This design was run with a modified .lib file in place of the original IHP SG13G2 PDK's. Gate delays, capacitances and power were changed (see the excerpt below), so these are not the results of the original IHP SG13G2. The PDK's .lef, .gds and wire RC files are unchanged.

`src/rtl/datapath.sv`:
```
// Single-bus 32-bit datapath for the mini-RISC CPU: register file, bus source mux,
// IncPC/ROR ALU and the 64-bit Z result register, all steered by external strobes.
module datapath #(
   parameter int WIDTH      = 32,
   parameter int CSIGN_BITS = 19
) (
   input  logic               clk,
   input  logic               clr,
   input  logic [WIDTH-1:0]   MDatain,
   input  logic [WIDTH-1:0]   InPortData,
   input  logic               PCout,
   input  logic               Zlowout,
   input  logic               Zhighout,
   input  logic               MDRout,
   input  logic               R2out,
   input  logic               R3out,
   input  logic               LOout,
   input  logic               HIout,
   input  logic               InPortout,
   input  logic               Cout,
   input  logic               PCin,
   input  logic               IRin,
   input  logic               MARin,
   input  logic               MDRin,
   input  logic               Yin,
   input  logic               Zin,
   input  logic               R1in,
   input  logic               R2in,
   input  logic               R3in,
   input  logic               HIin,
   input  logic               LOin,
   input  logic               Read,
   input  logic               IncPC,
   input  logic               ROR,
   output logic [WIDTH-1:0]   BusMuxOut,
   output logic [WIDTH-1:0]   R1_q,
   output logic [WIDTH-1:0]   R2_q,
   output logic [WIDTH-1:0]   R3_q,
   output logic [WIDTH-1:0]   PC_q,
   output logic [WIDTH-1:0]   IR_q,
   output logic [WIDTH-1:0]   MAR_q,
   output logic [WIDTH-1:0]   MDR_q,
   output logic [WIDTH-1:0]   Y_q,
   output logic [2*WIDTH-1:0] Z_q
);

   localparam int SH_W = $clog2(WIDTH);

   logic [WIDTH-1:0]   hi_q;
   logic [WIDTH-1:0]   lo_q;
   logic [WIDTH-1:0]   inport_q;
   logic [WIDTH-1:0]   c_ext;
   logic [WIDTH-1:0]   ror_res;
   logic [SH_W-1:0]    shamt;
   logic [2*WIDTH-1:0] alu_res;

   assign c_ext = {{(WIDTH-CSIGN_BITS){IR_q[CSIGN_BITS-1]}}, IR_q[CSIGN_BITS-1:0]};

   // NOTE: if/else chain with a default first gives the priority order and cannot infer a latch.
   always_comb begin
      BusMuxOut = '0;
      if      (MDRout)    BusMuxOut = MDR_q;
      else if (PCout)     BusMuxOut = PC_q;
      else if (Zlowout)   BusMuxOut = Z_q[WIDTH-1:0];
      else if (Zhighout)  BusMuxOut = Z_q[2*WIDTH-1:WIDTH];
      else if (R2out)     BusMuxOut = R2_q;
      else if (R3out)     BusMuxOut = R3_q;
      else if (HIout)     BusMuxOut = hi_q;
      else if (LOout)     BusMuxOut = lo_q;
      else if (InPortout) BusMuxOut = inport_q;
      else if (Cout)      BusMuxOut = c_ext;
   end

   // Rotating a doubled copy of Y right and keeping the low half is a barrel rotate.
   assign shamt   = BusMuxOut[SH_W-1:0];
   assign ror_res = WIDTH'({Y_q, Y_q} >> shamt);

   always_comb begin
      alu_res = {{WIDTH{1'b0}}, BusMuxOut};
      if (IncPC)    alu_res = {{WIDTH{1'b0}}, BusMuxOut + WIDTH'(1)};
      else if (ROR) alu_res = {{WIDTH{1'b0}}, ror_res};
   end

   // NOTE: non-blocking assignments let every register sample the pre-edge bus value.
   always_ff @(posedge clk) begin
      if (clr) begin
         R1_q     <= '0;
         R2_q     <= '0;
         R3_q     <= '0;
         PC_q     <= '0;
         IR_q     <= '0;
         MAR_q    <= '0;
         MDR_q    <= '0;
         Y_q      <= '0;
         Z_q      <= '0;
         hi_q     <= '0;
         lo_q     <= '0;
         inport_q <= '0;
      end else begin
         if (R1in)  R1_q  <= BusMuxOut;
         if (R2in)  R2_q  <= BusMuxOut;
         if (R3in)  R3_q  <= BusMuxOut;
         if (PCin)  PC_q  <= BusMuxOut;
         if (IRin)  IR_q  <= BusMuxOut;
         if (MARin) MAR_q <= BusMuxOut;
         if (Yin)   Y_q   <= BusMuxOut;
         if (HIin)  hi_q  <= BusMuxOut;
         if (LOin)  lo_q  <= BusMuxOut;
         if (MDRin) MDR_q <= Read ? MDatain : BusMuxOut;
         if (Zin)   Z_q   <= alu_res;
         inport_q <= InPortData;
      end
   end

endmodule

```
`config.mk`:
```
export PLATFORM = ihp-sg13g2
export DESIGN_NAME = datapath
export DESIGN_NICKNAME = d
export VERILOG_FILES = /design/src/rtl/datapath.sv
export SDC_FILE = /design/constraint.sdc
export NUM_CORES = 1
export LEC_CHECK = 0
export ABC_AREA = 1
export BUFFER_PORTS_ARGS = -buffer_cell sg13g2_buf_2
export CAP_MARGIN = 0
export CORE_UTILIZATION = 50
export CTS_CLUSTER_DIAMETER = 50
export DETAILED_ROUTE_END_ITERATION = 10
export GPL_ROUTABILITY_DRIVEN = 0
export GPL_TIMING_DRIVEN = 0
export LIB_FILES = /design/modified/sg13g2_stdcell_typ_1p20V_25C.lib
export PLACE_DENSITY = 0.81
export RECOVER_POWER = 100
export SETUP_SLACK_MARGIN = 0.05
export SYNTH_ARGS = -nofsm -noshare
export SYNTH_HDL_FRONTEND = slang
export SYNTH_SLANG_ARGS = --single-unit
```
`constraint.sdc`:
```
create_clock -name clk -period 6.52 [get_ports clk]
set_clock_uncertainty 0.05 [all_clocks]
set_input_delay 1.956 -clock clk [delete_from_list [all_inputs] [get_ports clk]]
set_output_delay 1.956 -clock clk [all_outputs]
set_load 0.03 [all_outputs]
```
`ihp-sg13g2_excerpts/config.mk`:
```
# Excerpt of ihp-sg13g2/config.mk
# A value set with ?= is a default, which the design's own settings replace.
export DONT_USE_CELLS += \
sg13g2_lgcp_1 \
sg13g2_sighold \
sg13g2_slgcp_1 \
sg13g2_dfrbp_2
export IO_PLACER_V ?= Metal2
export IO_PLACER_H ?= Metal3
export MIN_ROUTING_LAYER    ?= Metal2
export MAX_ROUTING_LAYER    ?= Metal5
```
`ihp-sg13g2_excerpts/tech.lef`:
```
# Excerpt of ihp-sg13g2/lef/sg13g2_tech.lef
LAYER Metal1
  TYPE ROUTING ;
  DIRECTION HORIZONTAL ;
  PITCH 0.42 ;
  WIDTH 0.16 ;
END Metal1
LAYER Metal2
  TYPE ROUTING ;
  DIRECTION VERTICAL ;
  PITCH 0.48 ;
  WIDTH 0.20 ;
END Metal2
LAYER Metal3
  TYPE ROUTING ;
  DIRECTION HORIZONTAL ;
  PITCH 0.42 ;
  WIDTH 0.20 ;
END Metal3
LAYER Metal4
  TYPE ROUTING ;
  DIRECTION VERTICAL ;
  PITCH 0.48 ;
  WIDTH 0.20 ;
END Metal4
LAYER Metal5
  TYPE ROUTING ;
  DIRECTION HORIZONTAL ;
  PITCH 0.42 ;
  WIDTH 0.20 ;
END Metal5
# Excerpt of ihp-sg13g2/lef/sg13g2_stdcell.lef
SITE CoreSite
  CLASS CORE ;
  SIZE 0.48 BY 3.78 ;
END CoreSite
```
`ihp-sg13g2_excerpts/setRC.tcl`:
```
# Excerpt of ihp-sg13g2/setRC.tcl
# kohm/um and pF/um, for estimates until the routed wires are extracted.
set_layer_rc -layer Metal2 -resistance 2.53519E-03 -capacitance 1.69121E-04
set_layer_rc -layer Metal3 -resistance 1.54329E-03 -capacitance 1.82832E-04
set_layer_rc -layer Metal4 -resistance 6.31424E-04 -capacitance 1.66454E-04
set_layer_rc -layer Metal5 -resistance 6.84051E-04 -capacitance 8.57431E-05
set_wire_rc -signal -resistance 2.07259E-03 -capacitance 1.73072E-04
set_wire_rc -clock -resistance 2.48603E-03 -capacitance 1.44812E-04
```
`ihp-sg13g2_excerpts/modified/cells.lib`:
```
/* modified .lib: these are not the original PDK's values */
/* An excerpt, not the whole library; the values are the modified ones that the flow read. Cells:
   for some kinds of gate, the type with the most instances after synthesis of the first run. Some
   cells of the worst setup path after synthesis of the first run are included. Delay tables are
   given for some arcs of that path, cut to the rows and columns near its slews and loads. Where
   several tables fit an arc's edges, the slowest sets its delay; tables that set no delay on this
   path are left out. Further tables are examples, with their first few index points only. Other
   cells, attributes and tables are omitted. */
/* /design/modified/sg13g2_stdcell_typ_1p20V_25C.lib (modified) */
library (sg13g2_stdcell_typ_1p20V_25C) {
  delay_model : table_lookup;
  capacitive_load_unit (1,pf);
  leakage_power_unit : "1pW";
  time_unit : "1ns";
  voltage_unit : "1V";
  input_threshold_pct_fall : 50;
  input_threshold_pct_rise : 50;
  nom_voltage : 1.2;
  output_threshold_pct_fall : 50;
  output_threshold_pct_rise : 50;
  slew_lower_threshold_pct_fall : 20;
  slew_lower_threshold_pct_rise : 20;
  slew_upper_threshold_pct_fall : 80;
  slew_upper_threshold_pct_rise : 80;
  power_lut_template (POWER_7x7ds1) {
    variable_1 : input_transition_time;
    variable_2 : total_output_net_capacitance;
  }
  lu_table_template (TIMING_DELAY_7x7ds1) {
    variable_1 : input_net_transition;
    variable_2 : total_output_net_capacitance;
  }
  power_lut_template (passive_POWER_7x1ds1) {
    variable_1 : input_transition_time;
  }
  cell (sg13g2_a21o_1) {
    area : 12.7008;
    cell_leakage_power : 258.022;
    pin (X) {
      direction : "output";
      function : "((A1*A2)+B1)";
      max_capacitance : 0.3;
      timing () {
        related_pin : "A1";
        timing_sense : positive_unate;
        timing_type : combinational;
        cell_rise (TIMING_DELAY_7x7ds1) {
          index_1 ("0.0186, 0.0966");
          index_2 ("0.001, 0.0234, 0.039");
          values ( \
            "0.142153, 0.26657, 0.344032", \
            "0.205292, 0.329928, 0.407354" \
          );
        }
      }
      internal_power () {
        related_pin : "B1";
        rise_power (POWER_7x7ds1) {
          index_1 ("0.0186, 0.0966");
          index_2 ("0.001, 0.0234");
          values ( \
            "0.00380754, 0.00406106", \
            "0.00359064, 0.0038058" \
          );
        }
      }
    }
    pin (A1) {
      direction : "input";
      capacitance : 0.00250017;
    }
    pin (A2) {
      direction : "input";
      capacitance : 0.00258275;
    }
    pin (B1) {
      direction : "input";
      capacitance : 0.0024211;
    }
  }
  cell (sg13g2_and2_1) {
    area : 9.072;
    cell_leakage_power : 166.508;
    pin (X) {
      direction : "output";
      function : "(A*B)";
      max_capacitance : 0.3;
      timing () {
        related_pin : "A";
        timing_sense : positive_unate;
        timing_type : combinational;
        cell_rise (TIMING_DELAY_7x7ds1) {
          index_1 ("0.0186, 0.0966, 0.174");
          index_2 ("0.001, 0.0234");
          values ( \
            "0.127954, 0.260708", \
            "0.19008, 0.324713", \
            "0.230849, 0.367076" \
          );
        }
      }
    }
    pin (A) {
      direction : "input";
      capacitance : 0.00249171;
    }
    pin (B) {
      direction : "input";
      capacitance : 0.0024854;
    }
  }
  cell (sg13g2_buf_1) {
    area : 7.2576;
    cell_leakage_power : 132.38;
    pin (X) {
      direction : "output";
      function : "A";
      max_capacitance : 0.3;
    }
    pin (A) {
      direction : "input";
      capacitance : 0.00237656;
    }
  }
  cell (sg13g2_buf_4) {
    area : 14.5152;
    pin (X) {
      direction : "output";
      function : "A";
      max_capacitance : 1.2;
      timing () {
        related_pin : "A";
        timing_sense : positive_unate;
        timing_type : combinational;
        cell_fall (TIMING_DELAY_7x7ds1) {
          index_1 ("0.0186, 0.0966");
          index_2 ("0.001, 0.0936");
          values ( \
            "0.107405, 0.217831", \
            "0.171734, 0.283895" \
          );
        }
      }
    }
    pin (A) {
      direction : "input";
      capacitance : 0.00388726;
    }
  }
  cell (sg13g2_dfrbpq_1) {
    area : 48.9888;
    cell_leakage_power : 699.407;
    pin (Q) {
      direction : "output";
      function : "IQ";
      max_capacitance : 0.3;
      timing () {
        related_pin : "CLK";
        timing_sense : non_unate;
        timing_type : rising_edge;
        cell_rise (TIMING_DELAY_7x7ds1) {
          index_1 ("0.0186, 0.0966");
          index_2 ("0.001, 0.0234, 0.039");
          values ( \
            "0.181322, 0.257005, 0.307252", \
            "0.224904, 0.301254, 0.351635" \
          );
        }
      }
    }
    pin (CLK) {
      direction : "input";
      capacitance : 0.00326822;
      internal_power () {
        rise_power (passive_POWER_7x1ds1) {
          index_1 ("0.0186, 0.0966, 0.174");
          values ( \
            "0.00773276, 0.00746235, 0.00748083" \
          );
        }
      }
    }
    pin (D) {
      direction : "input";
      capacitance : 0.00167515;
    }
    pin (RESET_B) {
      direction : "input";
      capacitance : 0.00600226;
    }
    ff (IQ,IQN) {
      clear : "RESET_B'";
      clocked_on : "CLK";
      next_state : "D";
    }
  }
  cell (sg13g2_inv_1) {
    area : 5.4432;
    cell_leakage_power : 105.215;
    pin (Y) {
      direction : "output";
      function : "!(A)";
      max_capacitance : 0.3;
    }
    pin (A) {
      direction : "input";
      capacitance : 0.00335492;
    }
  }
  cell (sg13g2_inv_4) {
    area : 10.8864;
    pin (Y) {
      direction : "output";
      function : "!(A)";
      max_capacitance : 1.2;
      timing () {
        related_pin : "A";
        timing_sense : negative_unate;
        timing_type : combinational;
        cell_rise (TIMING_DELAY_7x7ds1) {
          index_1 ("0.0186, 0.0966, 0.174");
          index_2 ("0.001, 0.0936");
          values ( \
            "0.0302451, 0.152781", \
            "0.0562295, 0.229551", \
            "0.0687273, 0.290215" \
          );
        }
      }
    }
    pin (A) {
      direction : "input";
      capacitance : 0.0131287;
    }
  }
  cell (sg13g2_mux2_1) {
    area : 18.144;
    cell_leakage_power : 406.459;
    pin (X) {
      direction : "output";
      function : "(!S*A0)+(S*A1)";
      max_capacitance : 0.3;
      timing () {
        related_pin : "A0";
        timing_sense : positive_unate;
        timing_type : combinational;
        cell_rise (TIMING_DELAY_7x7ds1) {
          index_1 ("0.0186, 0.0966");
          index_2 ("0.001, 0.0234, 0.039");
          values ( \
            "0.0816506, 0.154637, 0.200513", \
            "0.118354, 0.191684, 0.23766" \
          );
        }
      }
    }
    pin (A0) {
      direction : "input";
      capacitance : 0.00214102;
    }
    pin (A1) {
      direction : "input";
      capacitance : 0.00222115;
    }
    pin (S) {
      direction : "input";
      capacitance : 0.00388874;
    }
  }
  cell (sg13g2_nand2_1) {
    area : 7.2576;
    cell_leakage_power : 145.43;
    pin (Y) {
      direction : "output";
      function : "!(A*B)";
      max_capacitance : 0.3;
    }
    pin (A) {
      direction : "input";
      capacitance : 0.00346312;
    }
    pin (B) {
      direction : "input";
      capacitance : 0.00357374;
    }
  }
  cell (sg13g2_nand2b_1) {
    area : 9.072;
    pin (Y) {
      direction : "output";
      function : "!(!A_N*B)";
      max_capacitance : 0.3;
      timing () {
        related_pin : "A_N";
        timing_sense : positive_unate;
        timing_type : combinational;
        cell_fall (TIMING_DELAY_7x7ds1) {
          index_1 ("0.0186, 0.0966");
          index_2 ("0.001, 0.0234, 0.039");
          values ( \
            "0.0689153, 0.174555, 0.245042", \
            "0.104344, 0.210636, 0.281292" \
          );
        }
      }
    }
    pin (A_N) {
      direction : "input";
      capacitance : 0.00269062;
    }
    pin (B) {
      direction : "input";
      capacitance : 0.00363044;
    }
  }
  cell (sg13g2_nor2b_1) {
    area : 9.072;
    cell_leakage_power : 174.546;
    pin (Y) {
      direction : "output";
      function : "!(A+!B_N)";
      max_capacitance : 0.3;
      timing () {
        related_pin : "A";
        timing_sense : negative_unate;
        timing_type : combinational;
        cell_rise (TIMING_DELAY_7x7ds1) {
          index_1 ("0.0186, 0.0966");
          index_2 ("0.001, 0.0234");
          values ( \
            "0.0618135, 0.294154", \
            "0.101945, 0.35588" \
          );
        }
      }
    }
    pin (A) {
      direction : "input";
      capacitance : 0.00236802;
    }
    pin (B_N) {
      direction : "input";
      capacitance : 0.0018354;
    }
  }
  cell (sg13g2_o21ai_1) {
    area : 9.072;
    cell_leakage_power : 121.574;
    pin (Y) {
      direction : "output";
      function : "!((A1+A2)*B1)";
      max_capacitance : 0.3;
      timing () {
        related_pin : "B1";
        timing_sense : negative_unate;
        timing_type : combinational;
        when : "(!A1 * A2)";
        cell_rise (TIMING_DELAY_7x7ds1) {
          index_1 ("0.0186, 0.0966");
          index_2 ("0.001, 0.0234");
          values ( \
            "0.0272598, 0.108018", \
            "0.0519917, 0.153146" \
          );
        }
      }
      internal_power () {
        related_pin : "B1";
        rise_power (POWER_7x7ds1) {
          index_1 ("0.0186, 0.0966");
          index_2 ("0.001, 0.0234, 0.039");
          values ( \
            "0.00150174, 0.00195714, 0.00195038", \
            "0.00136574, 0.00174785, 0.0017824" \
          );
        }
      }
    }
    pin (A1) {
      direction : "input";
      capacitance : 0.00320297;
    }
    pin (A2) {
      direction : "input";
      capacitance : 0.00317357;
    }
    pin (B1) {
      direction : "input";
      capacitance : 0.00304915;
    }
  }
  cell (sg13g2_tiehi) {
    area : 7.2576;
    cell_leakage_power : 56.3241;
    pin (L_HI) {
      direction : "output";
      function : "1";
    }
  }
  cell (sg13g2_xnor2_1) {
    area : 14.5152;
    cell_leakage_power : 204.505;
    pin (Y) {
      direction : "output";
      function : "!(A^B)";
      max_capacitance : 0.3;
      timing () {
        related_pin : "A";
        timing_sense : non_unate;
        timing_type : combinational;
        cell_rise (TIMING_DELAY_7x7ds1) {
          index_1 ("0.0186, 0.0966");
          index_2 ("0.001, 0.0234, 0.039");
          values ( \
            "0.0630995, 0.216241, 0.320563", \
            "0.0950478, 0.253556, 0.3583" \
          );
        }
      }
    }
    pin (A) {
      direction : "input";
      capacitance : 0.00545314;
    }
    pin (B) {
      direction : "input";
      capacitance : 0.00493566;
    }
  }
}
```
Results with the modified .lib:
Cells and area after synthesis of the first run, for the excerpt's cell types

Instances and area:

| cell                          | number | total area (µm²) |
|---|---|---|
| o21ai_1                       | 623    | 5651.9 |
| inv_1                         | 529    | 2879.5 |
| dfrbpq_1                      | 384    | 18811.7 |
| nand2_1                       | 371    | 2692.6 |
| a21o_1                        | 369    | 4686.6 |
| buf_1                         | 278    | 2017.6 |
| nand2b_1                      | 143    | 1297.3 |
| nor2b_1                       | 44     | 399.2 |
| xnor2_1                       | 11     | 159.7 |
| buf_4                         | 10     | 145.2 |
| mux2_1                        | 8      | 145.2 |
| inv_4                         | 3      | 32.7 |
| and2_1                        | 3      | 27.2 |
| tiehi                         | 1      | 7.3 |
| types not in the excerpt (15) | 290    | 2915.7 |
| all cells                     | 3067   | 41869.1 |

Slew, load and delay along the worst setup path after synthesis of the first run

Ideal clock, no wire load.

Path kind: in2out
Arrival at the input port: 1.9560 ns

Arc by arc:

| cell     | arc    | edges      | input transition (ns) | fanout | load (pF) | cell delay (ns) |
|---|---|---|---|---|---|---|
| buf_4    | A->X   | fall->fall | 0.0000                | 8      | 0.0294    | 0.1258 |
| inv_4    | A->Y   | fall->rise | 0.0628                | 3      | 0.0158    | 0.0692 |
| buf_8    | A->X   | rise->rise | 0.0569                | 10     | 0.0330    | 0.1497 |
| buf_1    | A->X   | rise->rise | 0.0541                | 10     | 0.0341    | 0.2764 |
| buf_1    | A->X   | rise->rise | 0.2528                | 10     | 0.0345    | 0.3749 |
| buf_1    | A->X   | rise->rise | 0.2574                | 10     | 0.0345    | 0.3765 |
| buf_1    | A->X   | rise->rise | 0.2575                | 10     | 0.0341    | 0.3746 |
| buf_1    | A->X   | rise->rise | 0.2548                | 10     | 0.0358    | 0.3820 |
| o21ai_1  | A2->Y  | rise->fall | 0.2666                | 1      | 0.0026    | 0.0984 |
| nand2b_1 | A_N->Y | fall->fall | 0.0656                | 1      | 0.0034    | 0.1017 |
| nand3_1  | A->Y   | fall->rise | 0.0440                | 1      | 0.0035    | 0.0452 |
| nand3_1  | A->Y   | rise->fall | 0.0715                | 1      | 0.0030    | 0.0812 |
| o21ai_1  | B1->Y  | fall->rise | 0.0888                | 1      | 0.0024    | 0.0558 |
| buf_1    | A->X   | rise->rise | 0.0905                | 6      | 0.0499    | 0.3792 |

Arrival time: 4.8467 ns
Data required time: 4.5140 ns
Slack: -0.3327 ns

Results with the modified .lib:
==> reports/results.ini, run 1 <==
[detailed_routing]
initialDrtViolationCount = 2879
drtAntennaViolNets = 0
route.detailed.drc = 0
wl_um = 152000
wl_per_cell_um = 35.12
wl_metal4_um = 19240
vias = 26420
wl_metal2_um = 63830
wl_metal3_um = 67110
first_pass_iters = 5
vias_per_cell = 6.106

[worst_setup_path]
cp_cell_sequence = buf_4 > buf_8 > inv_4 > buf_1 > buf_2 > buf_8 > buf_2 > buf_4 > buf_2 > buf_8 > nand3_1 > nand3_1 > o21ai_1 > buf_8 > buf_16
cp_common_cell = buf_8
crit_slowest_cell = buf_2
r2r_setup_slack_ns = 1.46
worstReg2RegEnd = Z_q[13]
worst-setup-path-type = in2out
cp.arrival_ns = 4.79
path_max_fanout = 8
end_kind = output pin
slowest_delay_ns = 0.34
start_kind = input port
r2r-start = IR_q[2]
reg2reg_depth = 33
crit_required_ns = 4.51

[floorplanning]
io-pin-count = 442
rows = 76
die_w_um = 324.4
die_h_um = 324.4
die_area_um2 = 105200
core_um2 = 83010
well_tap_count = 0
start_util_pct = 50.44

[cts]
h-tree-depth = 4
cts_tree = done
cts.sinks = 384
clock_latency_ns = 0.64
clkTransAtPathRegs_ns = 0.04
max-clock-path-buffers = 3
holdBufCountCts = 0
cts-root-buf = buf_16
numCtsBuffers = 83

[power_and_ir_drop]
seq_power_share_pct = 35.6
p_leak_nw = 2263
power.density_nw_per_um2 = 118.6
clockPowerShare_pct = 47.4
comb_power_share_pct = 17.0
switchingPower_mw = 1.928
switching_share_pct = 28.25
p_int_mw = 4.895
irDropWorstVdd_uv = 3409

[timing]
grt_setup_unrepaired = true
tightest_slew_ns = 0.7688
whs_ns = 0.4278
setup_tns_ns = -2.631
timing.final.crit_share_pct = 104.3
fmax_mhz = 147.1
layout_setup_ws_ns = -0.2785
finalHoldViolCount = 0
drv_fanout = 1
slew_headroom_pct = 69.34
report.final.setup_viol = 15
drv_slew = 0
finalCriticalPeriod_ns = 6.799

[grt]
antenna_found_initial = 1
grt_pass1_wl_um = 209700
grt_pass1_vias = 24380
grt_use_total_pct = 18.13
overflow = 0
grt_max_degree = 17

[place]
place_hpwl_um = 118200
numPortBuffers = 385
placed_cell_area_um2 = 50170
placed_cells = 4112

[synthesis]
yosys_warnings = 1
syn_area_um2 = 41870
avgSynthCellArea_um2 = 13.65
synth_ff_type = dfrbpq_1
postSynthCellCount = 3067
synth_top_area_share_pct = 44.93
synth_common_cells = o21ai_1 (623), inv_1 (529), dfrbpq_1 (384)
synthTopCellsByArea = dfrbpq_1 (45%), o21ai_1 (13%), a21o_1 (11%)
ys_ff_latch = 384
synth.most_common_cell = o21ai_1
yosysSeqAreaShare_pct = 44.93
synth.distinct_cells = 29
synth.largest_area_cell = dfrbpq_1

[layout]
post-route-util_pct = 69.35
final_cells = 4327
final_area_um2 = 57570
final_layout_size_suffix_gt1_share_pct = 9.618
syn_to_final_growth_pct = 37.49
num-fill-cells = 3968
final_nets = 4369

[run]
cap_violations = 0

[status]
outcome = complete, but fails checks
failed_checks = max-fanout violations, negative setup slack

[worst_hold_path]
hold_start = Z_q[3]
hold_path.class = reg2reg
whs_endpoint = Z_q[3]
whs_path_depth = 3

cell type report:
| type | count | area, um2 | share of cell area (%) |
|---|---|---|---|
| flip-flops and latches | 384 | 18810 | 32.68 |
| multi-input cells | 1829 | 17470 | 30.34 |
| repair buffers | 721 | 6933 | 12.04 |
| clock buffers | 107 | 4679 | 8.129 |
| plain buffers | 302 | 3406 | 5.916 |
| inverters | 542 | 3045 | 5.289 |
| tie cells | 416 | 3019 | 5.245 |
| clock inverters | 24 | 196.0 | 0.3404 |
| diodes | 2 | 10.89 | 0.01891 |
sequential cells by signal (all words and copies together), names as in the netlist:
name and flops:
Y_q 32, R2_q 32, MAR_q 32, MDR_q 32, R3_q 32, Z_q 32
inport_q 32, IR_q 32, PC_q 32, hi_q 32, R1_q 32, lo_q 32
worst max-delay path by stage:
stage,startpoint,end,slack (ns),depth (start not counted)
floorplan,Cout,BusMuxOut[21],0.06,17
global placement,MDRout,BusMuxOut[31],-0.96,12
detailed placement,MDRout,BusMuxOut[31],-2.65,18
CTS,HIout,BusMuxOut[31],-0.27,22
global route,Cout,BusMuxOut[29],-0.33,19
finish,PCout,BusMuxOut[21],-0.28,15
critical path, delay by kind of cell:
family	cells	cell delay (ns)
buffers and inverters	12	2.56
and+or+nand+nor	2	0.16
AOI/OAI and AO/OA	1	0.12
timing repair:
action	4_1_cts	5_1_grt
endpoints found under the setup margin	241	49
pin swaps	29	46
resized for setup	264	65
setup buffers	48	44
kinds of logic (layout without fill, tap and decap cells):
family / after synthesis / after routing / share of synthesized area [%]
AO/OA/AOI/OAI: 1025 / 1025 / 25.41
buffers and inverters: 852 / 1696 / 13.45
AND/OR/NAND/NOR: 785 / 785 / 15.45
flip-flops: 384 / 384 / 44.93
XOR/XNOR: 11 / 11 / 0.3813
multiplexers: 8 / 8 / 0.3467
other: 2 / 418 / 0.03467
power by group through the flow:
stage	combinational [mW]	sequential, mW	clock [mW]
4_1_cts	1.12	2.43	3.21
2_1_floorplan	0.489	2.54	0
5_1_grt	1.23	2.44	3.32
6_report	1.16	2.43	3.23
3_3_place_gp	0.955	2.45	0
3_5_place_dp	1.02	2.46	0
through the flow:
step | setup WS (ns) | power [mW]
6_report | -0.2785 | 6.825
5_1_grt | -0.3317 | 6.989
4_1_cts | -0.2705 | 6.761
3_5_place_dp | -2.650 | 3.477
3_3_place_gp | -0.9577 | 3.406
2_1_floorplan | 0.05787 | 3.026
cells in the final DEF (no fill, tap or decap), drive strengths merged:
cell type,instances
mux2,8
xnor2,11
nor3,5
tiehi,384
nand3b,3
tielo,32
nand2b,143
and2,3
a21oi,33
nor2,46
o21ai,623
nor2b,45
a21o,369
nand4,16
buf,1130
nand3,137
inv,566
nand2,387
dfrbpq,384
antennanp,2
routing by layer:
metal   share of wire (%)  vias to the layer above  track usage (%)
Metal1                  -                    12130                -
Metal2                 42                    12060            41.44
Metal3                 44                     2098            28.89
Metal4                 13                      135            3.184
Metal5                1.2                        -           0.4487
Power figures use the tool's default switching activity.
==> run 2, diff against run 1 <==
PLACE_DENSITY = 0.78   (was 0.81)
clock period = 6.95 ns   (was 6.52 ns; I/O delays follow)
Results with the modified .lib:
==> run 2 against run 1 <==
The run ends with max-fanout violations unresolved; utilization is 0.18 points lower; wire length decreased by 2.7%; die area stayed put; final cell count is 0.21% lower; setup slack better by 0.29 ns; critical endpoint is now BusMuxOut[30]; largest cell class unchanged.
==> reports/results.ini, run 2 (synthesis results as in run 1) <==
[floorplanning]
die_area_um2 = 105200  ; unchanged
start_util_pct = 50.44  ; unchanged
rows = 76  ; unchanged
io-pin-count = 442  ; unchanged
well_tap_count = 0  ; unchanged
die_w_um = 324.4  ; unchanged
die_h_um = 324.4  ; unchanged
core_um2 = 83010  ; unchanged

[timing]
fmax_mhz = 144.1
finalHoldViolCount = 0  ; unchanged
grt_setup_unrepaired = true
layout_setup_ws_ns = 0.009579  ; +0.2881 ns
setup_tns_ns = 0  ; +2.631 ns
tightest_slew_ns = 0.8620  ; +0.09314 ns
timing.final.crit_share_pct = 99.86
drv_slew = 0  ; unchanged
drv_fanout = 1  ; unchanged
finalCriticalPeriod_ns = 6.940
report.final.setup_viol = 0  ; -15
slew_headroom_pct = 65.62  ; -3.7 points

[cts]
clock_latency_ns = 0.64  ; about the same
numCtsBuffers = 84  ; +1.2%
cts-root-buf = buf_16
max-clock-path-buffers = 3  ; unchanged
cts_tree = done
cts.sinks = 384  ; unchanged
h-tree-depth = 4  ; unchanged
holdBufCountCts = 0  ; unchanged
clkTransAtPathRegs_ns = 0.05  ; about the same

[detailed_routing]
wl_per_cell_um = 34.23  ; -2.5%
drtAntennaViolNets = 0  ; unchanged
initialDrtViolationCount = 2566  ; -11%
vias_per_cell = 5.938  ; -2.8%
vias = 25640  ; -3.0%
wl_um = 147800  ; -2.7%
first_pass_iters = 5  ; unchanged
route.detailed.drc = 0  ; unchanged

[power_and_ir_drop]
power.density_nw_per_um2 = 113.8  ; -4.1%
p_leak_nw = 2231  ; -1.4%
irDropWorstVdd_uv = 6102  ; +79%
power.total_mw = 6.532  ; -4.3%

[grt]
grt_use_total_pct = 17.67  ; -0.46 points
grt_pass1_wl_um = 204100  ; -2.7%
antenna_found_initial = 0  ; -1
metal3_usage_pct = 29.35  ; +0.46 points
globalRoutemetal4Util_pct = 2.388  ; -0.80 points
grtUsagemetal2_pct = 39.79  ; -1.7 points
grt_pass1_vias = 23770  ; -2.5%
top_usage_layer = Metal2
overflow = 0  ; unchanged
grt_max_degree = 17  ; unchanged

[worst_setup_path]
crit_required_ns = 4.82  ; +0.31 ns
end_kind = output pin
reg2reg_depth = 36  ; +9.1%
path_max_fanout = 8  ; unchanged
worst-setup-path-type = in2out
cp.arrival_ns = 4.81  ; +0.02 ns
start_kind = input port

[layout]
multi_input_area_um2 = 17420  ; -0.27%
regArea_um2 = 18810  ; unchanged
mostFrequentLayoutCell = buf_1
antenna_cells = 0  ; -2
syn_to_final_growth_pct = 37.13
final_layout_size_suffix_gt1_share_pct = 9.101  ; -0.52 points
post-route-util_pct = 69.17  ; -0.18 points
final_area_um2 = 57420  ; -0.26%
final_nets = 4357  ; -0.27%
final_cell_mix = buf_1 (791), o21ai_1 (623), inv_1 (533), dfrbpq_1 (384), tiehi (384)
num-fill-cells = 4139  ; +4.3%

[status]
failed_checks = max-fanout violations
outcome = complete, but fails checks

[run]
cap_violations = 0  ; unchanged

[place]
place_hpwl_um = 117800  ; -0.33%
placed_cell_area_um2 = 50160  ; about the same
place_ws_ns = -2.603  ; +0.04641 ns
numPortBuffers = 385  ; unchanged

[worst_hold_path]
hold_path.class = reg2reg
whs_path_depth = 4  ; +1

==> run 2: critical path, stage by stage <==
cell and delay [ns]:
buf_16 0.10, inv_8 0.04, nor2_2 0.12, buf_8 0.19, buf_8 0.13, buf_8 0.12
a21o_2 0.26, buf_8 0.20, buf_16 0.13, a21o_1 0.15, nand3_1 0.15, a21o_1 0.27
nand3_1 0.07, nand2b_1 0.13, nand3_1 0.09, nand3_1 0.09, o21ai_1 0.09, buf_8 0.22
buf_16 0.15
==> run 2: path summary, 6_finish.rpt <==
| check | start | endpoint | slack (ns) |
|---|---|---|---|
| min | Z_q[14] | Z_q[14] | 0.43 |
| max reg2reg | IR_q[0] | Z_q[13] | 1.65 |
| max | Cout | BusMuxOut[30] | 0.01 |
| min reg2reg | Z_q[14] | Z_q[14] | 0.43 |
==> run 2: repair_timing <==
item                       4_1_cts  5_1_grt
setup buffers                   36       42
setup endpoints to repair      195       39
gates resized for setup        245       29
pin swaps                       13       25
==> run 2: layer usage <==
layer / part of all wire, % / up-vias / routed length [um]
Metal1: - / 12110 / -
Metal2: 42 / 11630 / 62310
Metal3: 46 / 1771 / 67490
Metal4: 11 / 127 / 16500
Metal5: 1.0 / - / 1491
==> run 2: final cells by class <==
cell class | instances | area share, %
Buffer | 303 | 5.862
Tie cell | 416 | 5.258
Sequential cell | 384 | 32.76
Timing Repair Buffer | 707 | 11.54
Inverter | 542 | 5.268
Clock inverter | 19 | 0.2528
Multi-Input combinational cell | 1829 | 30.34
Clock buffer | 118 | 8.715
==> run 2: through the flow <==
step	cells	hold slack, ns
final	4318	0.4316
after global routing	4318	0.4624
after CTS	4280	0.4204
after detailed placement	4112	0.4050
after global placement	3866	0.4000
after floorplan	3481	0.3867
==> run 2: where the power goes <==
part / internal, mW / total (mW) / switching (mW)
sequential: 2.20 / 2.28 / 0.0754
combinational: 0.312 / 1.06 / 0.750
clock: 2.20 / 3.19 / 0.987
total: 4.72 / 6.53 / 1.81
